$ cat src/rtl/decoder_proj_pkg.sv
`default_nettype none
// +-----------------------------------------------------------------------+
// | Module  : decoder_proj_pkg                                            |
// | Brief   : Shared constants, glyph table and types for the 7-seg decoder|
// | Revision: 1.0                                                         |
// +-----------------------------------------------------------------------+
package decoder_proj_pkg;

   localparam int ERR_CNT_W   = 8;
   localparam int SYNC_STAGES = 2;
   localparam int SEG_W       = 7;
   localparam int DIGIT_W     = 4;
   localparam int NUM_GLYPHS  = 16;

   localparam logic [ERR_CNT_W-1:0] ERR_CNT_MAX = '1;

   // Active-high segment patterns {a,b,c,d,e,f,g}; entry i decodes to hex digit i.
   localparam logic [NUM_GLYPHS-1:0][SEG_W-1:0] GLYPH_TABLE = {
      7'h47, 7'h4F, 7'h3D, 7'h4E, 7'h1F, 7'h77, 7'h7B, 7'h7F,
      7'h70, 7'h5F, 7'h5B, 7'h33, 7'h79, 7'h6D, 7'h30, 7'h7E
   };

   typedef enum logic [1:0] {
      CLS_BLANK = 2'd0,
      CLS_LEGAL = 2'd1,
      CLS_ERR   = 2'd2
   } seg_class_e;

endpackage
`default_nettype wire

$ cat src/rtl/seg7_lookup.sv
`default_nettype none
// +-----------------------------------------------------------------------+
// | Module  : seg7_lookup                                                 |
// | Brief   : Combinational active-high 7-segment glyph to hex lookup     |
// | Revision: 1.0                                                         |
// +-----------------------------------------------------------------------+
module seg7_lookup
   import decoder_proj_pkg::*;
(
   input  logic [SEG_W-1:0]   i_p,
   output logic [DIGIT_W-1:0] o_digit,
   output logic               o_legal,
   output logic               o_blank
);

   always_comb begin
      o_digit = '0;
      o_legal = 1'b0;
      for (int i = 0; i < NUM_GLYPHS; i++) begin
         if (i_p == GLYPH_TABLE[i]) begin
            o_digit = DIGIT_W'(i);
            o_legal = 1'b1;
         end
      end
      o_blank = (i_p == '0);
   end

endmodule
`default_nettype wire

$ cat src/rtl/decoder_proj_formal.sv
`default_nettype none
// +-----------------------------------------------------------------------+
// | Module  : decoder_proj_formal                                         |
// | Brief   : Synchronized 7-segment pattern decoder with error counter   |
// | Revision: 1.0                                                         |
// +-----------------------------------------------------------------------+
module decoder_proj_formal
   import decoder_proj_pkg::*;
#(
   parameter bit ACTIVE_LOW = 1'b1
)(
   input  logic                 clk,
   input  logic                 rst_n,
   input  logic [SEG_W-1:0]     io_in,
   output logic [DIGIT_W-1:0]   digit,
   output logic                 valid,
   output logic                 blank,
   output logic                 err,
   output logic                 chg,
   output logic [ERR_CNT_W-1:0] err_cnt
);

   logic [SEG_W-1:0]     r_sync [SYNC_STAGES];
   logic [SYNC_STAGES-1:0] r_fill;
   logic [DIGIT_W-1:0]   r_digit;
   logic                 r_valid;
   logic                 r_blank;
   logic                 r_err;
   logic                 r_chg;
   logic                 r_first;
   logic [ERR_CNT_W-1:0] r_err_cnt;

   logic [SEG_W-1:0]     w_p;
   logic [DIGIT_W-1:0]   w_digit;
   logic                 w_legal;
   logic                 w_blank;
   seg_class_e           w_class;

   // r_fill marks when the synchronizer holds post-reset samples, so the
   // reset value of the flops is never decoded as a glyph.
   always_ff @(posedge clk or negedge rst_n) begin
      if (!rst_n) begin
         for (int s = 0; s < SYNC_STAGES; s++) r_sync[s] <= '0;
         r_fill <= '0;
      end else begin
         r_sync[0] <= io_in;
         for (int s = 1; s < SYNC_STAGES; s++) r_sync[s] <= r_sync[s-1];
         r_fill <= {r_fill[SYNC_STAGES-2:0], 1'b1};
      end
   end

   assign w_p = ACTIVE_LOW ? ~r_sync[SYNC_STAGES-1] : r_sync[SYNC_STAGES-1];

   seg7_lookup u_lookup (
      .i_p     (w_p),
      .o_digit (w_digit),
      .o_legal (w_legal),
      .o_blank (w_blank)
   );

   always_comb begin
      w_class = CLS_ERR;
      if (w_legal)      w_class = CLS_LEGAL;
      else if (w_blank) w_class = CLS_BLANK;
   end

   always_ff @(posedge clk or negedge rst_n) begin
      if (!rst_n) begin
         r_digit   <= '0;
         r_valid   <= 1'b0;
         r_blank   <= 1'b0;
         r_err     <= 1'b0;
         r_chg     <= 1'b0;
         r_first   <= 1'b0;
         r_err_cnt <= '0;
      end else begin
         r_chg <= 1'b0;
         if (r_fill[SYNC_STAGES-1]) begin
            r_valid <= (w_class == CLS_LEGAL);
            r_blank <= (w_class == CLS_BLANK);
            r_err   <= (w_class == CLS_ERR);
            if (w_class == CLS_LEGAL) begin
               r_digit <= w_digit;
               r_first <= 1'b1;
               r_chg   <= !r_first || (w_digit != r_digit);
            end
            if ((w_class == CLS_ERR) && (r_err_cnt != ERR_CNT_MAX))
               r_err_cnt <= r_err_cnt + 1'b1;
         end
      end
   end

   assign digit   = r_digit;
   assign valid   = r_valid;
   assign blank   = r_blank;
   assign err     = r_err;
   assign chg     = r_chg;
   assign err_cnt = r_err_cnt;

`ifdef FORMAL
   logic [1:0] r_f_age;

   always_ff @(posedge clk or negedge rst_n) begin
      if (!rst_n)               r_f_age <= 2'd0;
      else if (r_f_age != 2'd3) r_f_age <= r_f_age + 2'd1;
   end

   a_onehot_class: assert property (@(posedge clk) disable iff (!rst_n)
      (r_f_age == 2'd3) |-> $onehot({valid, blank, err}));

   for (genvar gi = 0; gi < NUM_GLYPHS; gi++) begin : g_cover_digit
      c_digit: cover property (@(posedge clk) valid && (digit == DIGIT_W'(gi)));
   end

   c_blank:   cover property (@(posedge clk) blank);
   c_err:     cover property (@(posedge clk) err);
   c_err_sat: cover property (@(posedge clk) err_cnt == ERR_CNT_MAX);
`endif

endmodule
`default_nettype wire

$ cat config.mk
export PLATFORM = asap7
export DESIGN_NAME = decoder_proj_formal
export DESIGN_NICKNAME = d
export VERILOG_FILES = /design/src/rtl/decoder_proj_pkg.sv /design/src/rtl/seg7_lookup.sv /design/src/rtl/decoder_proj_formal.sv
export SDC_FILE = /design/constraint.sdc
export NUM_CORES = 1
export LEC_CHECK = 0
export BUFFER_PORTS_ARGS = -buffer_cell BUFx2_ASAP7_75t_R
export CORE_MARGIN = 2
export CORE_UTILIZATION = 61
export CORNER = BC
export DETAILED_ROUTE_END_ITERATION = 10
export HOLD_SLACK_MARGIN = 2.0
export PLACE_DENSITY = 0.85
export SYNTH_ARGS = -nofsm -noshare
export SYNTH_HDL_FRONTEND = slang
export SYNTH_SLANG_ARGS = --single-unit
$ cat constraint.sdc
# times in ps, capacitances in fF
create_clock -name clk -period 450 [get_ports clk]
set_clock_uncertainty 10 [all_clocks]
set_input_delay 90 -clock clk [delete_from_list [all_inputs] [get_ports clk]]
set_output_delay 90 -clock clk [all_outputs]
set_load 1 [all_outputs]
$ cat asap7_excerpts/config.mk
# Excerpt of asap7/config.mk
# A value set with ?= is a default, which the design's own settings replace.
export DONT_USE_CELLS          = *x1p*_ASAP7* *xp*_ASAP7*
export DONT_USE_CELLS          += SDF* ICG*
export IO_PLACER_H             ?= M4
export IO_PLACER_V             ?= M5
export MIN_ROUTING_LAYER       ?= M2
export MIN_CLK_ROUTING_LAYER   ?= M4
export MAX_ROUTING_LAYER       ?= M7
$ cat asap7_excerpts/tech.lef
# Excerpt of asap7/lef/asap7_tech_1x_201209.lef
LAYER M1
  TYPE ROUTING ;
  DIRECTION VERTICAL ;
  PITCH 0.036 ;
  WIDTH 0.018 ;
END M1
LAYER M2
  TYPE ROUTING ;
  DIRECTION HORIZONTAL ;
  WIDTH 0.018 ;
  PITCH 0.045 0.036 ;
END M2
LAYER M3
  TYPE ROUTING ;
  DIRECTION VERTICAL ;
  PITCH 0.036 ;
  WIDTH 0.018 ;
END M3
LAYER M4
  TYPE ROUTING ;
  DIRECTION HORIZONTAL ;
  PITCH 0.048 ;
  WIDTH 0.024 ;
END M4
LAYER M5
  TYPE ROUTING ;
  DIRECTION VERTICAL ;
  PITCH 0.048 ;
  WIDTH 0.024 ;
END M5
LAYER M6
  TYPE ROUTING ;
  DIRECTION HORIZONTAL ;
  PITCH 0.064 ;
  WIDTH 0.032 ;
END M6
LAYER M7
  TYPE ROUTING ;
  DIRECTION VERTICAL ;
  PITCH 0.064 ;
  WIDTH 0.032 ;
  TYPE ROUTING ;
  DIRECTION VERTICAL ;
END M7
# Excerpt of asap7/lef/asap7sc7p5t_28_R_1x_220121a.lef
SITE asap7sc7p5t
  CLASS CORE ;
  SIZE 0.054 BY 0.270 ;
END asap7sc7p5t
$ cat asap7_excerpts/setRC.tcl
# Excerpt of asap7/setRC.tcl
# kohm/um and fF/um, for estimates until the routed wires are extracted.
set_layer_rc -layer M2 -resistance 4.62311E-02 -capacitance 1.84542E-01
set_layer_rc -layer M3 -resistance 3.63251E-02 -capacitance 1.53955E-01
set_layer_rc -layer M4 -resistance 2.03083E-02 -capacitance 1.89434E-01
set_layer_rc -layer M5 -resistance 1.93005E-02 -capacitance 1.71593E-01
set_layer_rc -layer M6 -resistance 1.18619E-02 -capacitance 1.76146E-01
set_layer_rc -layer M7 -resistance 1.25311E-02 -capacitance 1.47030E-01
set_wire_rc -signal -resistance 3.23151E-02 -capacitance 1.73323E-01
set_wire_rc -clock -resistance 5.13971E-02 -capacitance 1.44549E-01
$ cat asap7_excerpts/cells.lib
/* Excerpt of the cell library that the flow read, with its values unchanged. It holds, for a
   selection of cell families, the type with the most instances after synthesis (run 1). It also
   covers part of the worst setup path after layout (run 1). Delay tables are given for some arcs of
   that path. Where several tables fit an arc's edges, the slowest sets its delay; tables that set
   no delay on this path are left out. Further tables are examples, with their first few index
   points only. All files have the units and conditions of the first. Other cells, attributes and
   tables are omitted. */
/* asap7/lib/NLDM/asap7sc7p5t_AO_RVT_FF_nldm_211120.lib.gz */
library (asap7sc7p5t_AO_RVT_FF_nldm_211120) {
  delay_model : table_lookup;
  capacitive_load_unit (1,ff);
  leakage_power_unit : "1pW";
  time_unit : "1ps";
  voltage_unit : "1V";
  input_threshold_pct_fall : 50;
  input_threshold_pct_rise : 50;
  nom_temperature : 0;
  nom_voltage : 0.77;
  output_threshold_pct_fall : 50;
  output_threshold_pct_rise : 50;
  slew_lower_threshold_pct_fall : 10;
  slew_lower_threshold_pct_rise : 10;
  slew_upper_threshold_pct_fall : 90;
  slew_upper_threshold_pct_rise : 90;
  operating_conditions (PVT_0P77V_0C) {
    process : 1;
    temperature : 0;
    voltage : 0.77;
  }
  lu_table_template (delay_template_7x7_x1) {
    variable_1 : input_net_transition;
    variable_2 : total_output_net_capacitance;
  }
  cell (AO32x1_ASAP7_75t_R) {
    area : 0.11664;
    pin (Y) {
      direction : output;
      function : "(A1 * A2 * A3) + (B1 * B2)";
      timing () {
        related_pin : "A3";
        timing_sense : positive_unate;
        timing_type : combinational;
        when : "(A1 * A2 * B1 * !B2)";
        cell_fall (delay_template_7x7_x1) {
          index_1 ("5, 10, 20, 40, 80, 160, 320");
          index_2 ("0.72, 1.44, 2.88, 5.76, 11.52, 23.04, 46.08");
          values ( \
            "21.8081, 24.2785, 28.3827, 35.6179, 49.2174, 75.9491, 129.232", \
            "22.9858, 25.4616, 29.5861, 36.8245, 50.4345, 77.1681, 130.447", \
            "25.3954, 27.8719, 31.988, 39.2396, 52.8307, 79.5636, 132.841", \
            "29.5732, 32.0633, 36.2529, 43.5279, 57.1283, 83.8606, 137.139", \
            "36.1742, 38.8419, 43.1367, 50.5212, 64.1755, 90.9716, 144.233", \
            "46.1732, 49.0263, 53.5433, 61.1223, 74.923, 101.74, 155.126", \
            "62.4697, 65.6194, 70.5997, 78.5786, 92.414, 119.303, 172.698" \
          );
        }
      }
    }
    pin (A1) {
      direction : input;
      capacitance : 0.555933;
      rise_capacitance : 0.551033;
      fall_capacitance : 0.555933;
    }
    pin (A2) {
      direction : input;
      capacitance : 0.469737;
      rise_capacitance : 0.469737;
      fall_capacitance : 0.466388;
    }
    pin (A3) {
      direction : input;
      capacitance : 0.517448;
      rise_capacitance : 0.517448;
      fall_capacitance : 0.513832;
    }
    pin (B1) {
      direction : input;
      capacitance : 0.485909;
      rise_capacitance : 0.485159;
      fall_capacitance : 0.485909;
    }
    pin (B2) {
      direction : input;
      capacitance : 0.443089;
      rise_capacitance : 0.443089;
      fall_capacitance : 0.437955;
    }
  }
}
/* asap7/lib/NLDM/asap7sc7p5t_INVBUF_RVT_FF_nldm_220122.lib.gz */
library (asap7sc7p5t_INVBUF_RVT_FF_nldm_211120) {
  power_lut_template (power_template_7x7_x1) {
    variable_1 : input_transition_time;
    variable_2 : total_output_net_capacitance;
  }
  cell (INVx1_ASAP7_75t_R) {
    area : 0.04374;
    leakage_power () {
      value : 32.6162;
    }
    pin (Y) {
      direction : output;
      function : "!A";
      internal_power () {
        related_pin : "A";
        rise_power (power_template_7x7_x1) {
          index_1 ("5, 10, 20");
          index_2 ("0.72, 1.44");
          values ( \
            "0.156114, 0.160783", \
            "0.150311, 0.153121", \
            "0.152338, 0.153436" \
          );
        }
      }
    }
    pin (A) {
      direction : input;
      capacitance : 0.683716;
      rise_capacitance : 0.683678;
      fall_capacitance : 0.683716;
    }
  }
}
/* asap7/lib/NLDM/asap7sc7p5t_OA_RVT_FF_nldm_211120.lib.gz */
library (asap7sc7p5t_OA_RVT_FF_nldm_211120) {
  cell (OA21x2_ASAP7_75t_R) {
    area : 0.10206;
    leakage_power () {
      value : 118.393;
    }
    pin (Y) {
      direction : output;
      function : "(A1 * B) + (A2 * B)";
    }
    pin (A1) {
      direction : input;
      capacitance : 0.618357;
      rise_capacitance : 0.61012;
      fall_capacitance : 0.618357;
    }
    pin (A2) {
      direction : input;
      capacitance : 0.64849;
      rise_capacitance : 0.64849;
      fall_capacitance : 0.648421;
    }
    pin (B) {
      direction : input;
      capacitance : 0.636321;
      rise_capacitance : 0.636321;
      fall_capacitance : 0.629252;
    }
  }
}
/* asap7/lib/NLDM/asap7sc7p5t_SIMPLE_RVT_FF_nldm_211120.lib.gz */
library (asap7sc7p5t_SIMPLE_RVT_FF_nldm_250407) {
  lu_table_template (delay_template_7x7) {
    variable_1 : input_net_transition;
    variable_2 : total_output_net_capacitance;
  }
  cell (AND3x1_ASAP7_75t_R) {
    area : 0.08748;
    cell_leakage_power : 64.4823;
    leakage_power () {
      value : 64.4823;
    }
    pin (Y) {
      direction : output;
      function : "(A * B * C)";
    }
    pin (A) {
      direction : input;
      capacitance : 0.653322;
      rise_capacitance : 0.652422;
      fall_capacitance : 0.653322;
    }
    pin (B) {
      direction : input;
      capacitance : 0.612447;
      rise_capacitance : 0.612447;
      fall_capacitance : 0.601276;
    }
    pin (C) {
      direction : input;
      capacitance : 0.645417;
      rise_capacitance : 0.645417;
      fall_capacitance : 0.633478;
    }
  }
  cell (NOR2x2_ASAP7_75t_R) {
    area : 0.1458;
    pin (Y) {
      direction : output;
      function : "(!A * !B)";
      timing () {
        related_pin : "A";
        timing_sense : negative_unate;
        timing_type : combinational;
        cell_rise (delay_template_7x7) {
          index_1 ("5, 10, 20, 40, 80, 160, 320");
          index_2 ("1.44, 2.88, 5.76, 11.52, 23.04, 46.08, 92.16");
          values ( \
            "6.8297, 8.7579, 12.5229, 19.9704, 34.7929, 64.4084, 123.62", \
            "8.0315, 10.0268, 13.8147, 21.2859, 36.1249, 65.7731, 124.969", \
            "9.58337, 11.9701, 16.1739, 23.7155, 38.6001, 68.2467, 127.481", \
            "11.6661, 14.6001, 19.6314, 28.2149, 43.3857, 73.1102, 132.35", \
            "14.1402, 18.0453, 24.4266, 34.8936, 52.2971, 82.6742, 142.055", \
            "16.9904, 22.2108, 30.758, 44.065, 65.2626, 100.323, 161.283", \
            "20.6604, 27.5909, 38.731, 56.3035, 83.4551, 126.25, 196.536" \
          );
        }
      }
    }
    pin (A) {
      direction : input;
      capacitance : 2.10831;
      rise_capacitance : 2.03878;
      fall_capacitance : 2.10831;
    }
    pin (B) {
      direction : input;
      capacitance : 2.22658;
      rise_capacitance : 2.22658;
      fall_capacitance : 2.22236;
    }
  }
  cell (XNOR2x2_ASAP7_75t_R) {
    area : 0.16038;
    cell_leakage_power : 154.365;
    leakage_power () {
      value : 154.365;
    }
    pin (Y) {
      direction : output;
      function : "(A * B) + (!A * !B)";
      timing () {
        related_pin : "B";
        timing_sense : non_unate;
        timing_type : combinational;
        cell_rise (delay_template_7x7) {
          index_1 ("5, 10, 20, 40, 80, 160, 320");
          index_2 ("1.44, 2.88, 5.76, 11.52, 23.04, 46.08, 92.16");
          values ( \
            "20.2804, 22.5535, 26.6155, 34.3538, 49.5949, 79.9903, 140.713", \
            "21.748, 24.0141, 28.081, 35.8203, 51.0566, 81.4498, 142.173", \
            "24.3823, 26.647, 30.717, 38.4573, 53.7024, 84.1071, 144.818", \
            "27.984, 30.251, 34.3231, 42.0639, 57.2969, 87.6904, 148.423", \
            "33.1852, 35.4639, 39.5367, 47.2814, 62.5536, 92.9038, 153.617", \
            "40.6356, 42.9341, 47.0218, 54.7773, 70.0252, 100.459, 161.107", \
            "51.6216, 53.9281, 58.0407, 65.8239, 81.1063, 111.496, 172.279" \
          );
        }
      }
    }
    pin (A) {
      direction : input;
      capacitance : 1.08224;
      rise_capacitance : 1.07583;
      fall_capacitance : 1.08224;
    }
    pin (B) {
      direction : input;
      capacitance : 1.01434;
      rise_capacitance : 1.01434;
      fall_capacitance : 0.918217;
    }
  }
}
/* asap7/lib/NLDM/asap7sc7p5t_SEQ_RVT_FF_nldm_220123.lib */
library (asap7sc7p5t_SEQ_RVT_FF_nldm_220123) {
  power_lut_template (passive_power_template_7x1) {
    variable_1 : input_transition_time;
  }
  cell (DFFASRHQNx1_ASAP7_75t_R) {
    area : 0.37908;
    leakage_power () {
      value : 190.671;
    }
    pin (QN) {
      direction : output;
      function : "IQN";
    }
    pin (CLK) {
      direction : input;
      capacitance : 0.503152;
      rise_capacitance : 0.503152;
      fall_capacitance : 0.502958;
      internal_power () {
        when : "(!D * !RESETN * !SETN * !QN)";
        rise_power (passive_power_template_7x1) {
          index_1 ("5, 10");
          values ( \
            "0.3345, 0.32966" \
          );
        }
      }
    }
    pin (D) {
      direction : input;
      capacitance : 0.623429;
      rise_capacitance : 0.623429;
      fall_capacitance : 0.620511;
    }
    pin (RESETN) {
      direction : input;
      capacitance : 0.802909;
      rise_capacitance : 0.802909;
      fall_capacitance : 0.800303;
    }
    pin (SETN) {
      direction : input;
      capacitance : 1.16446;
      rise_capacitance : 1.16211;
      fall_capacitance : 1.16446;
    }
    ff (IQN,IQNN) {
      clear : "!SETN";
      clocked_on : "CLK";
      next_state : "!D";
      preset : "!RESETN";
    }
  }
}
Use of the excerpt's cells after synthesis (run 1) --
Instances and area:
- INVx1 | number 35, total area 1.531 µm²
- DFFASRHQNx1 | number 33, total area 12.510 µm²
- XNOR2x2 | number 9, total area 1.443 µm²
- AND3x1 | number 9, total area 0.787 µm²
- OA21x2 | number 7, total area 0.714 µm²
- AO32x1 | number 2, total area 0.233 µm²
- NOR2x2 | number 1, total area 0.146 µm²
- other types (26) | number 60, total area 6.430 µm²
- all cells | number 156, total area 23.795 µm²

Worst setup path after layout (run 1), arc by arc --
Extracted parasitics: loads include the wires, and delays are computed at the effective capacitance, not at the whole load.
Launch: path type register to register, clock arrival at the launching flip-flop 36.5 ps
Arc by arc:
- DFFASRHQNx1 | arc CLK to QN, edges rise to rise, input wire delay 0.0 ps, input transition 21.0 ps, fanout 11, output load 8.78 fF, cell delay 68.9 ps
- INVx1 | arc A to Y, edges rise to fall, input wire delay 0.6 ps, input transition 63.1 ps, fanout 3, output load 2.11 fF, cell delay 18.1 ps
- AND5x1 | arc A to Y, edges fall to fall, input wire delay 0.1 ps, input transition 24.0 ps, fanout 2, output load 1.29 fF, cell delay 20.6 ps
- AO32x1 | arc A3 to Y, edges fall to fall, input wire delay 0.1 ps, input transition 9.9 ps, fanout 2, output load 1.45 fF, cell delay 25.4 ps
- OR4x2 | arc B to Y, edges fall to fall, input wire delay 0.1 ps, input transition 12.8 ps, fanout 5, output load 5.77 fF, cell delay 39.7 ps
- NOR2x2 | arc A to Y, edges fall to rise, input wire delay 0.5 ps, input transition 23.9 ps, fanout 13, output load 11.41 fF, cell delay 23.8 ps
- AND5x1 | arc C to Y, edges rise to rise, input wire delay 1.5 ps, input transition 40.3 ps, fanout 1, output load 1.15 fF, cell delay 34.5 ps
- XNOR2x2 | arc B to Y, edges rise to rise, input wire delay 0.1 ps, input transition 15.0 ps, fanout 1, output load 0.65 fF, cell delay 21.8 ps
At the end point: arrival time 292.4 ps, data required time 465.8 ps, slack 173.4 ps

==> results of run 1 <==
## cells in the mapped netlist (3+ instances only)
| cell | number | area [µm²] |
|---|---|---|
| OA211x2 | 4 | 0.467 |
| AND5x1 | 7 | 0.816 |
| AND3x1 | 9 | 0.787 |
| AND4x1 | 4 | 0.408 |
| OR3x1 | 7 | 0.612 |
| DFFASRHQNx1 | 33 | 12.5 |
| INVx1 | 35 | 1.53 |
| AND2x2 | 3 | 0.262 |
| OA21x2 | 7 | 0.714 |
| XNOR2x2 | 9 | 1.44 |
| BUFx2 | 3 | 0.219 |
| OAI21x1 | 5 | 0.583 |
## through the flow
stage          cells  hold slack [ps]  setup WS, ps
3_5_place_dp     250             21.1           178
2_1_floorplan    189             20.8           205
3_3_place_gp     250             20.9           182
5_1_grt          258             21.5           167
6_report         258             19.0           173
4_1_cts          258             19.6           176
## layer usage
metal / track usage, % / up-vias / wire length [µm]
M7: 0 / - / 0
M6: 0 / 0 / 0
M5: 1.35 / 0 / 9
M4: 2.94 / 16 / 55
M3: 9.43 / 125 / 190
M2: 9.05 / 829 / 124
M1: - / 599 / -
## state kept, by name, indices dropped and copies added, names as in the netlist
register,cells
blank,1
chg,1
digit,4
err,1
err_cnt,8
r_fill,2
r_first,1
r_sync,14
valid,1
## final timing paths
| check | cells past startpoint | end | slack (ps) |
|---|---|---|---|
| min in group asynchronous | 1 | err | 53 |
| max in group asynchronous | 1 | err_cnt[3] | 350 |
| hold reg to reg | 1 | r_sync[3] | 19 |
| hold / removal | 1 | r_sync[3] | 19 |
| setup / recovery | 7 | err_cnt[2] | 173 |
| setup reg to reg | 7 | err_cnt[2] | 173 |
## cells by family (layout without fill, tap and decap cells)
family | after synthesis | count (layout) | synth area share, %
simple gates | 46 | 46 | 19.7
flops | 33 | 33 | 52.6
compound gates | 22 | 22 | 10.4
other cells | 1 | 34 | 0.184
xor+xnor | 11 | 11 | 7.48
buf+inv | 43 | 68 | 9.68
## worst reg2reg max path, delay by kind of cell (launching register included)
kind	cells	stage delay, ps
and+or+nand+nor	4	121
DFF	1	69
AOI/OAI and AO/OA	1	26
xor gates and xnor gates	1	22
buffers and inverters	1	19
## area by class of cell
type | count | share of cell area, %
inverter | 36 | 5.72
sequential | 33 | 44.2
clock inverter | 1 | 0.258
tap | 44 | 4.54
tie | 34 | 5.26
multi-input combinational | 79 | 31.6
timing repair buffer | 24 | 6.19
clock buffer | 7 | 2.17
## report_power, final
group	internal, mW	switching, mW
sequential	0.117	0.0223
combinational	0.0565	0.0366
clock	0.0289	0.0363
==> impl_metrics.json, run 1 <==
{
  "cap_viol_max_count": 0,
  "ant_nets": 0,
  "grt_pass1_wl_um": 613,
  "numCtsBuffers": 5,
  "ir_worst_vdd_v": 0.00276,
  "nets": 222,
  "start_kind": "flip-flop",
  "cp_max_fo": 13,
  "cp.required_ps": 466,
  "final_common_cell": "INVx1",
  "r2r-start": "r_sync[6]",
  "slowest_delay_ps": 69,
  "die_height_um": 10.2,
  "min_from": "r_sync[10]",
  "drt-vias-per-instance": 6.08,
  "crit_path_cell_trace": "INVx1 -> AND5x1 -> AO32x1 -> OR4x2 -> NOR2x2 -> AND5x1 -> XNOR2x2",
  "p_leak_nw": 13.2,
  "cp-startpoint": "r_sync[6]",
  "syn_inst": 156,
  "dpl_cell_area_um2": 27.6,
  "die_w_um": 10.2,
  "drt_iter0_drc": 38,
  "cts_resized": 0,
  "ys.flop_type": "DFFASRHQNx1",
  "areaGrowthSynthToFinish_pct": 18.8,
  "clk_path_buf_depth": 2,
  "initial_core_util_pct": 65.1,
  "powerDensity_mw_per_mm2": 10500,
  "htreeDepth": 2,
  "num_antenna_cells": 0,
  "layout-drive-gt1-share_pct": 30.4,
  "num-fill-cells": 165,
  "cp_num_buf_inv": 1,
  "clock.fmax_mhz": 3610,
  "rsz0062_at_grt": "no",
  "final-setup-viol-count": 0,
  "core_area_um2": 36.6,
  "cts.root.buffer_cell": "BUFx2",
  "portBuffers": 24,
  "maxSlewHeadroom_pct": 67.4,
  "hp-class": "flip-flop to flip-flop",
  "ys_seq_area_share_pct": 52.6,
  "gr-total-overflow": 0,
  "route.detailed.drc": 0,
  "multiInputGateArea_um2": 8.94,
  "cp.arrival_ps": 292,
  "first_pass_iters": 4,
  "finalWirelength_um": 379,
  "cpMostUsedCell": "AND5x1",
  "avgRoutedWirePerCell_um": 1.47,
  "hold_viol": 0,
  "final_cell_mix": "INVx1, TIEHIx1, DFFASRHQNx1",
  "cts.sinks": 33,
  "clk_latency_ps": 38,
  "cts_hold_buf": 0,
  "cts_tree": "built",
  "tightest_slew_ps": 104,
  "post-route-min-period_ps": 277,
  "synth.distinct_cells": 33,
  "place_congestion": 0.532,
  "grt_max_degree": 34,
  "avgSynthCellArea_um2": 0.153,
  "post-route-util_pct": 77.3,
  "grt_pass1_vias": 1425,
  "ys_seq_elements": 33,
  "cts_setup_buffers": 0,
  "tns_ps": 0,
  "seqCellArea_um2": 12.5,
  "cp-end-kind": "flip-flop",
  "status": "completed",
  "crit_type": "flip-flop to flip-flop",
  "dieArea_um2": 105,
  "grt_usage_pct": 4.66,
  "async_flop_share_pct": 100,
  "path_clk_slew_ps": 21,
  "crit_path_top_delay_cell": "DFFASRHQNx1",
  "netlist_area_um2": 23.8,
  "finalCritPeriodShare_pct": 61.5,
  "p_total_mw": 0.298,
  "ys_warn_count": 1,
  "io_pins": 25,
  "hpwlAfterDp_um": 302,
  "final_area_um2": 28.3,
  "report.final.slew_viol_count": 0,
  "rows": 22,
  "vias": 1569,
  "cpLargestDelayFamily": "simple AND/OR/NAND/NOR gates"
}
(Power assumes the default switching activity.)
==> run 2, diff against run 1 <==
--- a/config.mk
+++ b/config.mk
@@ -7,11 +7,11 @@
 export LEC_CHECK = 0
 export BUFFER_PORTS_ARGS = -buffer_cell BUFx2_ASAP7_75t_R
 export CORE_MARGIN = 2
-export CORE_UTILIZATION = 61
+export CORE_UTILIZATION = 52
 export CORNER = BC
 export DETAILED_ROUTE_END_ITERATION = 10
 export HOLD_SLACK_MARGIN = 2.0
-export PLACE_DENSITY = 0.85
+export PLACE_DENSITY = 0.77
 export SYNTH_ARGS = -nofsm -noshare
 export SYNTH_HDL_FRONTEND = slang
 export SYNTH_SLANG_ARGS = --single-unit
==> constraint.sdc (replaced) <==
# times in ps, capacitances in fF
create_clock -name clk -period 230 [get_ports clk]
set_clock_uncertainty 10 [all_clocks]
set_input_delay 46 -clock clk [delete_from_list [all_inputs] [get_ports clk]]
set_output_delay 46 -clock clk [all_outputs]
set_load 1 [all_outputs]
==> impl_metrics.json, run 2 (synthesized netlist as in run 1, its figures left out) <==
{
  "status": "complete, but fails checks",
  "violations": "negative setup slack",
  "path_clk_slew_ps": 23,
  "finalWorstSetupSlack_ps": -24.8,
  "crit_type": "flip-flop to flip-flop",
  "place_congestion": 0.534,
  "report.final.slew_viol_count": 0,
  "ant_nets": 0,
  "grt_usage_pct": 4.90,
  "gr-total-overflow": 0,
  "hold_viol": 0,
  "cts.root.buffer_cell": "BUFx2",
  "drt_iter0_drc": 80,
  "grt_pass1_vias": 1631,
  "route.detailed.drc": 0,
  "htreeDepth": 2,
  "cp-end-kind": "flip-flop",
  "hp-class": "input pin to flip-flop",
  "holdWs_ps": 7.28,
  "grt_pass1_wl_um": 725,
  "cp.required_ps": 243,
  "final-setup-viol-count": 15,
  "clock_power_share_pct": 21.1,
  "cts.sinks": 33,
  "regMostFlops": "r_sync",
  "p_leak_nw": 16.4,
  "grt_max_degree": 34,
  "numCtsBuffers": 5,
  "die_w_um": 10.8,
  "switchingPower_mw": 0.196,
  "first_pass_iters": 2,
  "ir_worst_vdd_v": 0.00408,
  "intPower_mw": 0.413,
  "slowest_delay_ps": 57,
  "avgRoutedWirePerCell_um": 1.51,
  "post-route-min-period_ps": 255,
  "rows": 24,
  "vias": 1695,
  "cap_viol_max_count": 0,
  "final_common_cell": "BUFx2",
  "drt-vias-per-instance": 5.84,
  "crit_path_cell_trace": "BUFx3 -> AND4x2 -> AO32x1 -> OR4x2 -> NOR2x2 -> BUFx6f -> AND4x1 -> XNOR2x2",
  "nets": 250,
  "num_antenna_cells": 0,
  "final_cell_mix": "BUFx2, INVx1, TIEHIx1",
  "hpwlAfterDp_um": 335,
  "clock.fmax_mhz": 3920,
  "finalCritPeriodShare_pct": 111,
  "cp_num_buf_inv": 2,
  "cp.arrival_ps": 268,
  "finalWirelength_um": 438,
  "portBuffers": 24,
  "cts_tree": "built",
  "layout-drive-gt1-share_pct": 40.1,
  "seqPwrFrac_pct": 44.0,
  "die_height_um": 10.8,
  "sw_frac_of_total_pct": 32.2,
  "start_kind": "flip-flop",
  "powerDensity_mw_per_mm2": 19200,
  "crit_path_top_delay_cell": "DFFASRHQNx1",
  "clk_path_buf_depth": 2,
  "rsz0062_at_grt": "yes",
  "initial_core_util_pct": 54.8,
  "core_area_um2": 43.4,
  "post-route-util_pct": 73.1,
  "cp_max_fo": 6,
  "largest_reg_flops": 14,
  "power_frac_comb_pct": 34.9,
  "areaGrowthSynthToFinish_pct": 33.2,
  "io_pins": 25,
  "tightest_slew_ps": 108,
  "maxSlewHeadroom_pct": 66.4,
  "cpLargestDelayFamily": "simple AND/OR/NAND/NOR gates",
  "clk_latency_ps": 38,
  "dieArea_um2": 116
}
run 2: cell count changes in the layout (fill, tap and decap cells not counted), sizes merged:
cell,delta
BUF,+28
run 2: timing repair:
action	4_1_cts	5_1_grt
hold endpoints to repair	7	0
resized for setup	5	7
setup buffers	6	1
endpoints found under the setup margin	13	15
hold buffers	7	0
pin swaps	12	9
run 2: worst paths after layout:
| path | depth (start not counted) | slack [ps] | from | endpoint |
|---|---|---|---|---|
| max in group asynchronous | 1 | 173 | rst_n | err_cnt[6] |
| min reg2reg | 1 | 18 | r_fill[0] | r_fill[1] |
| max | 8 | -25 | r_sync[1] | err_cnt[1] |
| min | 2 | 7 | io_in[4] | r_sync[11] |
| max reg2reg | 8 | -25 | r_sync[1] | err_cnt[1] |
| min in group asynchronous | 1 | 11 | rst_n | digit[1] |
run 2: power by group through the flow:
stage               clock network, mW  logic [mW]  registers (mW)
floorplan                           0       0.140           0.268
global placement                    0       0.194           0.272
detailed placement                  0       0.198           0.274
CTS                             0.131       0.209           0.268
global route                    0.137       0.222           0.271
finish                          0.129       0.213           0.268
run 2: area by class of cell:
cell class,count,area (µm²)
flip-flops and latches,33,12.5
fillers,198,11.7
multi-input cells,79,9.52
repair buffers,52,4.48
inverters,36,1.62
tie cells,34,1.49
well taps,48,1.40
clock buffers,7,0.612
clock inverters,1,0.0729
run 2: stage by stage:
stage | setup WS, ps | TNS (ps) | total power, mW | std cells | instance area (µm²)
3_3_place_gp | -14.7 | -72.8 | 0.467 | 268 | 29.0
3_5_place_dp | -18.3 | -117 | 0.472 | 268 | 29.0
2_1_floorplan | -15.3 | -71.2 | 0.408 | 189 | 25.3
5_1_grt | -28.7 | -319 | 0.631 | 290 | 31.7
4_1_cts | -21.8 | -226 | 0.608 | 289 | 31.3
6_report | -24.8 | -253 | 0.609 | 290 | 31.7
run 2: per-layer routing:
layer	GRT usage [%]	wire, µm
M6	0	0
M7	0	0
M5	0.916	6
M3	11.5	244
M2	8.73	138
M4	2.42	47
==> run 3, diff against run 2 <==
--- a/config.mk
+++ b/config.mk
@@ -7,11 +7,10 @@
 export LEC_CHECK = 0
 export BUFFER_PORTS_ARGS = -buffer_cell BUFx2_ASAP7_75t_R
 export CORE_MARGIN = 2
-export CORE_UTILIZATION = 52
+export CORE_UTILIZATION = 40
 export CORNER = BC
 export DETAILED_ROUTE_END_ITERATION = 10
 export HOLD_SLACK_MARGIN = 2.0
-export PLACE_DENSITY = 0.77
 export SYNTH_ARGS = -nofsm -noshare
 export SYNTH_HDL_FRONTEND = slang
 export SYNTH_SLANG_ARGS = --single-unit
==> impl_metrics.json, run 3 (synthesized netlist as in run 1, its figures left out) <==
{
  "final_common_cell": "BUFx2",
  "dp_slack_ps": -24.8,
  "dpl_cell_area_um2": 29.0,
  "grt_pass1_wl_um": 704,
  "hp-class": "input pin to flip-flop",
  "final_area_um2": 31.4,
  "post-route-util_pct": 56.5,
  "drt-vias-per-instance": 5.68,
  "hpwlAfterDp_um": 321,
  "clk_path_buf_depth": 2,
  "route.m3.wl_um": 226,
  "hold_path_depth": 2,
  "power_frac_comb_pct": 35.1,
  "drt_iter0_drc": 33,
  "cp_max_fo": 8,
  "vias": 1677,
  "finalWorstSetupSlack_ps": -22.2,
  "gr-total-overflow": 0,
  "powerDensity_mw_per_mm2": 19100,
  "crit_path_cell_trace": "AND3x1 -> AND4x2 -> OA21x2 -> OR4x2 -> NOR2x2 -> AND4x1 -> XNOR2x2",
  "tightest_slew_ps": 111,
  "path_clk_slew_ps": 27,
  "clock.fmax_mhz": 3970,
  "start_kind": "flip-flop",
  "cap_viol_max_count": 0,
  "hold_viol": 0,
  "dieArea_um2": 137,
  "cp.required_ps": 246,
  "first_pass_iters": 4,
  "cp.arrival_ps": 268,
  "rows": 27,
  "cts.sinks": 33,
  "slowest_delay_ps": 62,
  "grt_usage_pct": 3.97,
  "numCtsBuffers": 5,
  "wl_m2_um": 162,
  "crit_type": "flip-flop to flip-flop",
  "cpLargestDelayFamily": "simple AND/OR/NAND/NOR gates",
  "report.final.slew_viol_count": 0,
  "cp-end-kind": "flip-flop",
  "grt_max_degree": 34,
  "num_antenna_cells": 0,
  "layout-drive-gt1-share_pct": 39.4,
  "m4_length_um": 42,
  "p_total_mw": 0.601,
  "sw_frac_of_total_pct": 34.5,
  "cp_num_buf_inv": 0,
  "areaGrowthSynthToFinish_pct": 31.9,
  "core_area_um2": 55.5,
  "final_cell_mix": "BUFx2, INVx1, TIEHIx1",
  "io_pins": 25,
  "clk_latency_ps": 39,
  "rsz0062_at_grt": "yes",
  "grt_pass1_vias": 1504,
  "finalWirelength_um": 438,
  "holdWs_ps": 4.70,
  "largest_reg_flops": 14,
  "portBuffers": 24,
  "die_w_um": 11.7,
  "violations": "negative setup slack",
  "maxSlewHeadroom_pct": 65.2,
  "seqPwrFrac_pct": 44.4,
  "initial_core_util_pct": 42.9,
  "post-route-min-period_ps": 252,
  "r2r_cells": 7,
  "status": "complete, but fails checks",
  "clock_power_share_pct": 20.5,
  "top_layer": "M5",
  "ir_worst_vdd_v": 0.00343,
  "cts.root.buffer_cell": "BUFx2",
  "regMostFlops": "r_sync",
  "crit_path_top_delay_cell": "DFFASRHQNx1",
  "final-setup-viol-count": 15,
  "place_congestion": 0.552,
  "ant_nets": 0,
  "route.detailed.drc": 0,
  "switchingPower_mw": 0.207,
  "p_leak_nw": 15.4,
  "cts_tree": "built",
  "avgRoutedWirePerCell_um": 1.48,
  "nets": 249,
  "finalCritPeriodShare_pct": 110,
  "die_height_um": 11.7,
  "crit_cells": 7,
  "htreeDepth": 2,
  "intPower_mw": 0.393
}
run 3: area by class of cell:
cell class / instances / area (µm²)
clock inverters: 3 / 0.262
flip-flops and latches: 33 / 12.5
well taps: 54 / 1.57
inverters: 36 / 1.62
repair buffers: 50 / 4.04
multi-input cells: 80 / 9.52
tie cells: 34 / 1.49
fillers: 290 / 24.1
clock buffers: 5 / 0.365
run 3: through the flow:
stage / setup TNS (ps) / cells
4_1_cts: -224 / 289
5_1_grt: -316 / 295
2_1_floorplan: -71.2 / 189
6_report: -232 / 295
3_5_place_dp: -201 / 272
3_3_place_gp: -166 / 272
run 3: repair_timing:
item | in CTS | in global routing
hold endpoints to repair | 7 | 4
hold buffers | 7 | 4
setup endpoints to repair | 15 | 15
pin swaps | 11 | 9
setup buffers | 1 | 2
gates cloned | 1 | 0
resized for setup | 5 | 0
run 3: layer usage:
metal  GRT usage (%)  up-vias
M7                 0        -
M6                 0        0
M5             0.839        0
M4              2.19       14
M3              8.32       93
M2              7.93      918
M1                 -      652
run 3: path summary, 6_finish.rpt:
path | startpoint | to | slack [ps]
max in group asynchronous | rst_n | r_sync[13] | 175
max reg2reg | r_sync[3] | err_cnt[4] | -22
min reg2reg | r_fill[0] | r_fill[1] | 19
min in group asynchronous | rst_n | err | 9
min | io_in[1] | r_sync[8] | 5
max | r_sync[3] | err_cnt[4] | -22
run 3: power groups by stage:
stage                     logic, mW  clock network, mW  registers, mW
final                         0.211              0.123          0.267
after global routing          0.221              0.133          0.270
after floorplan               0.140                  0          0.268
after detailed placement      0.202                  0          0.272
after global placement        0.199                  0          0.272
after CTS                     0.210              0.126          0.267
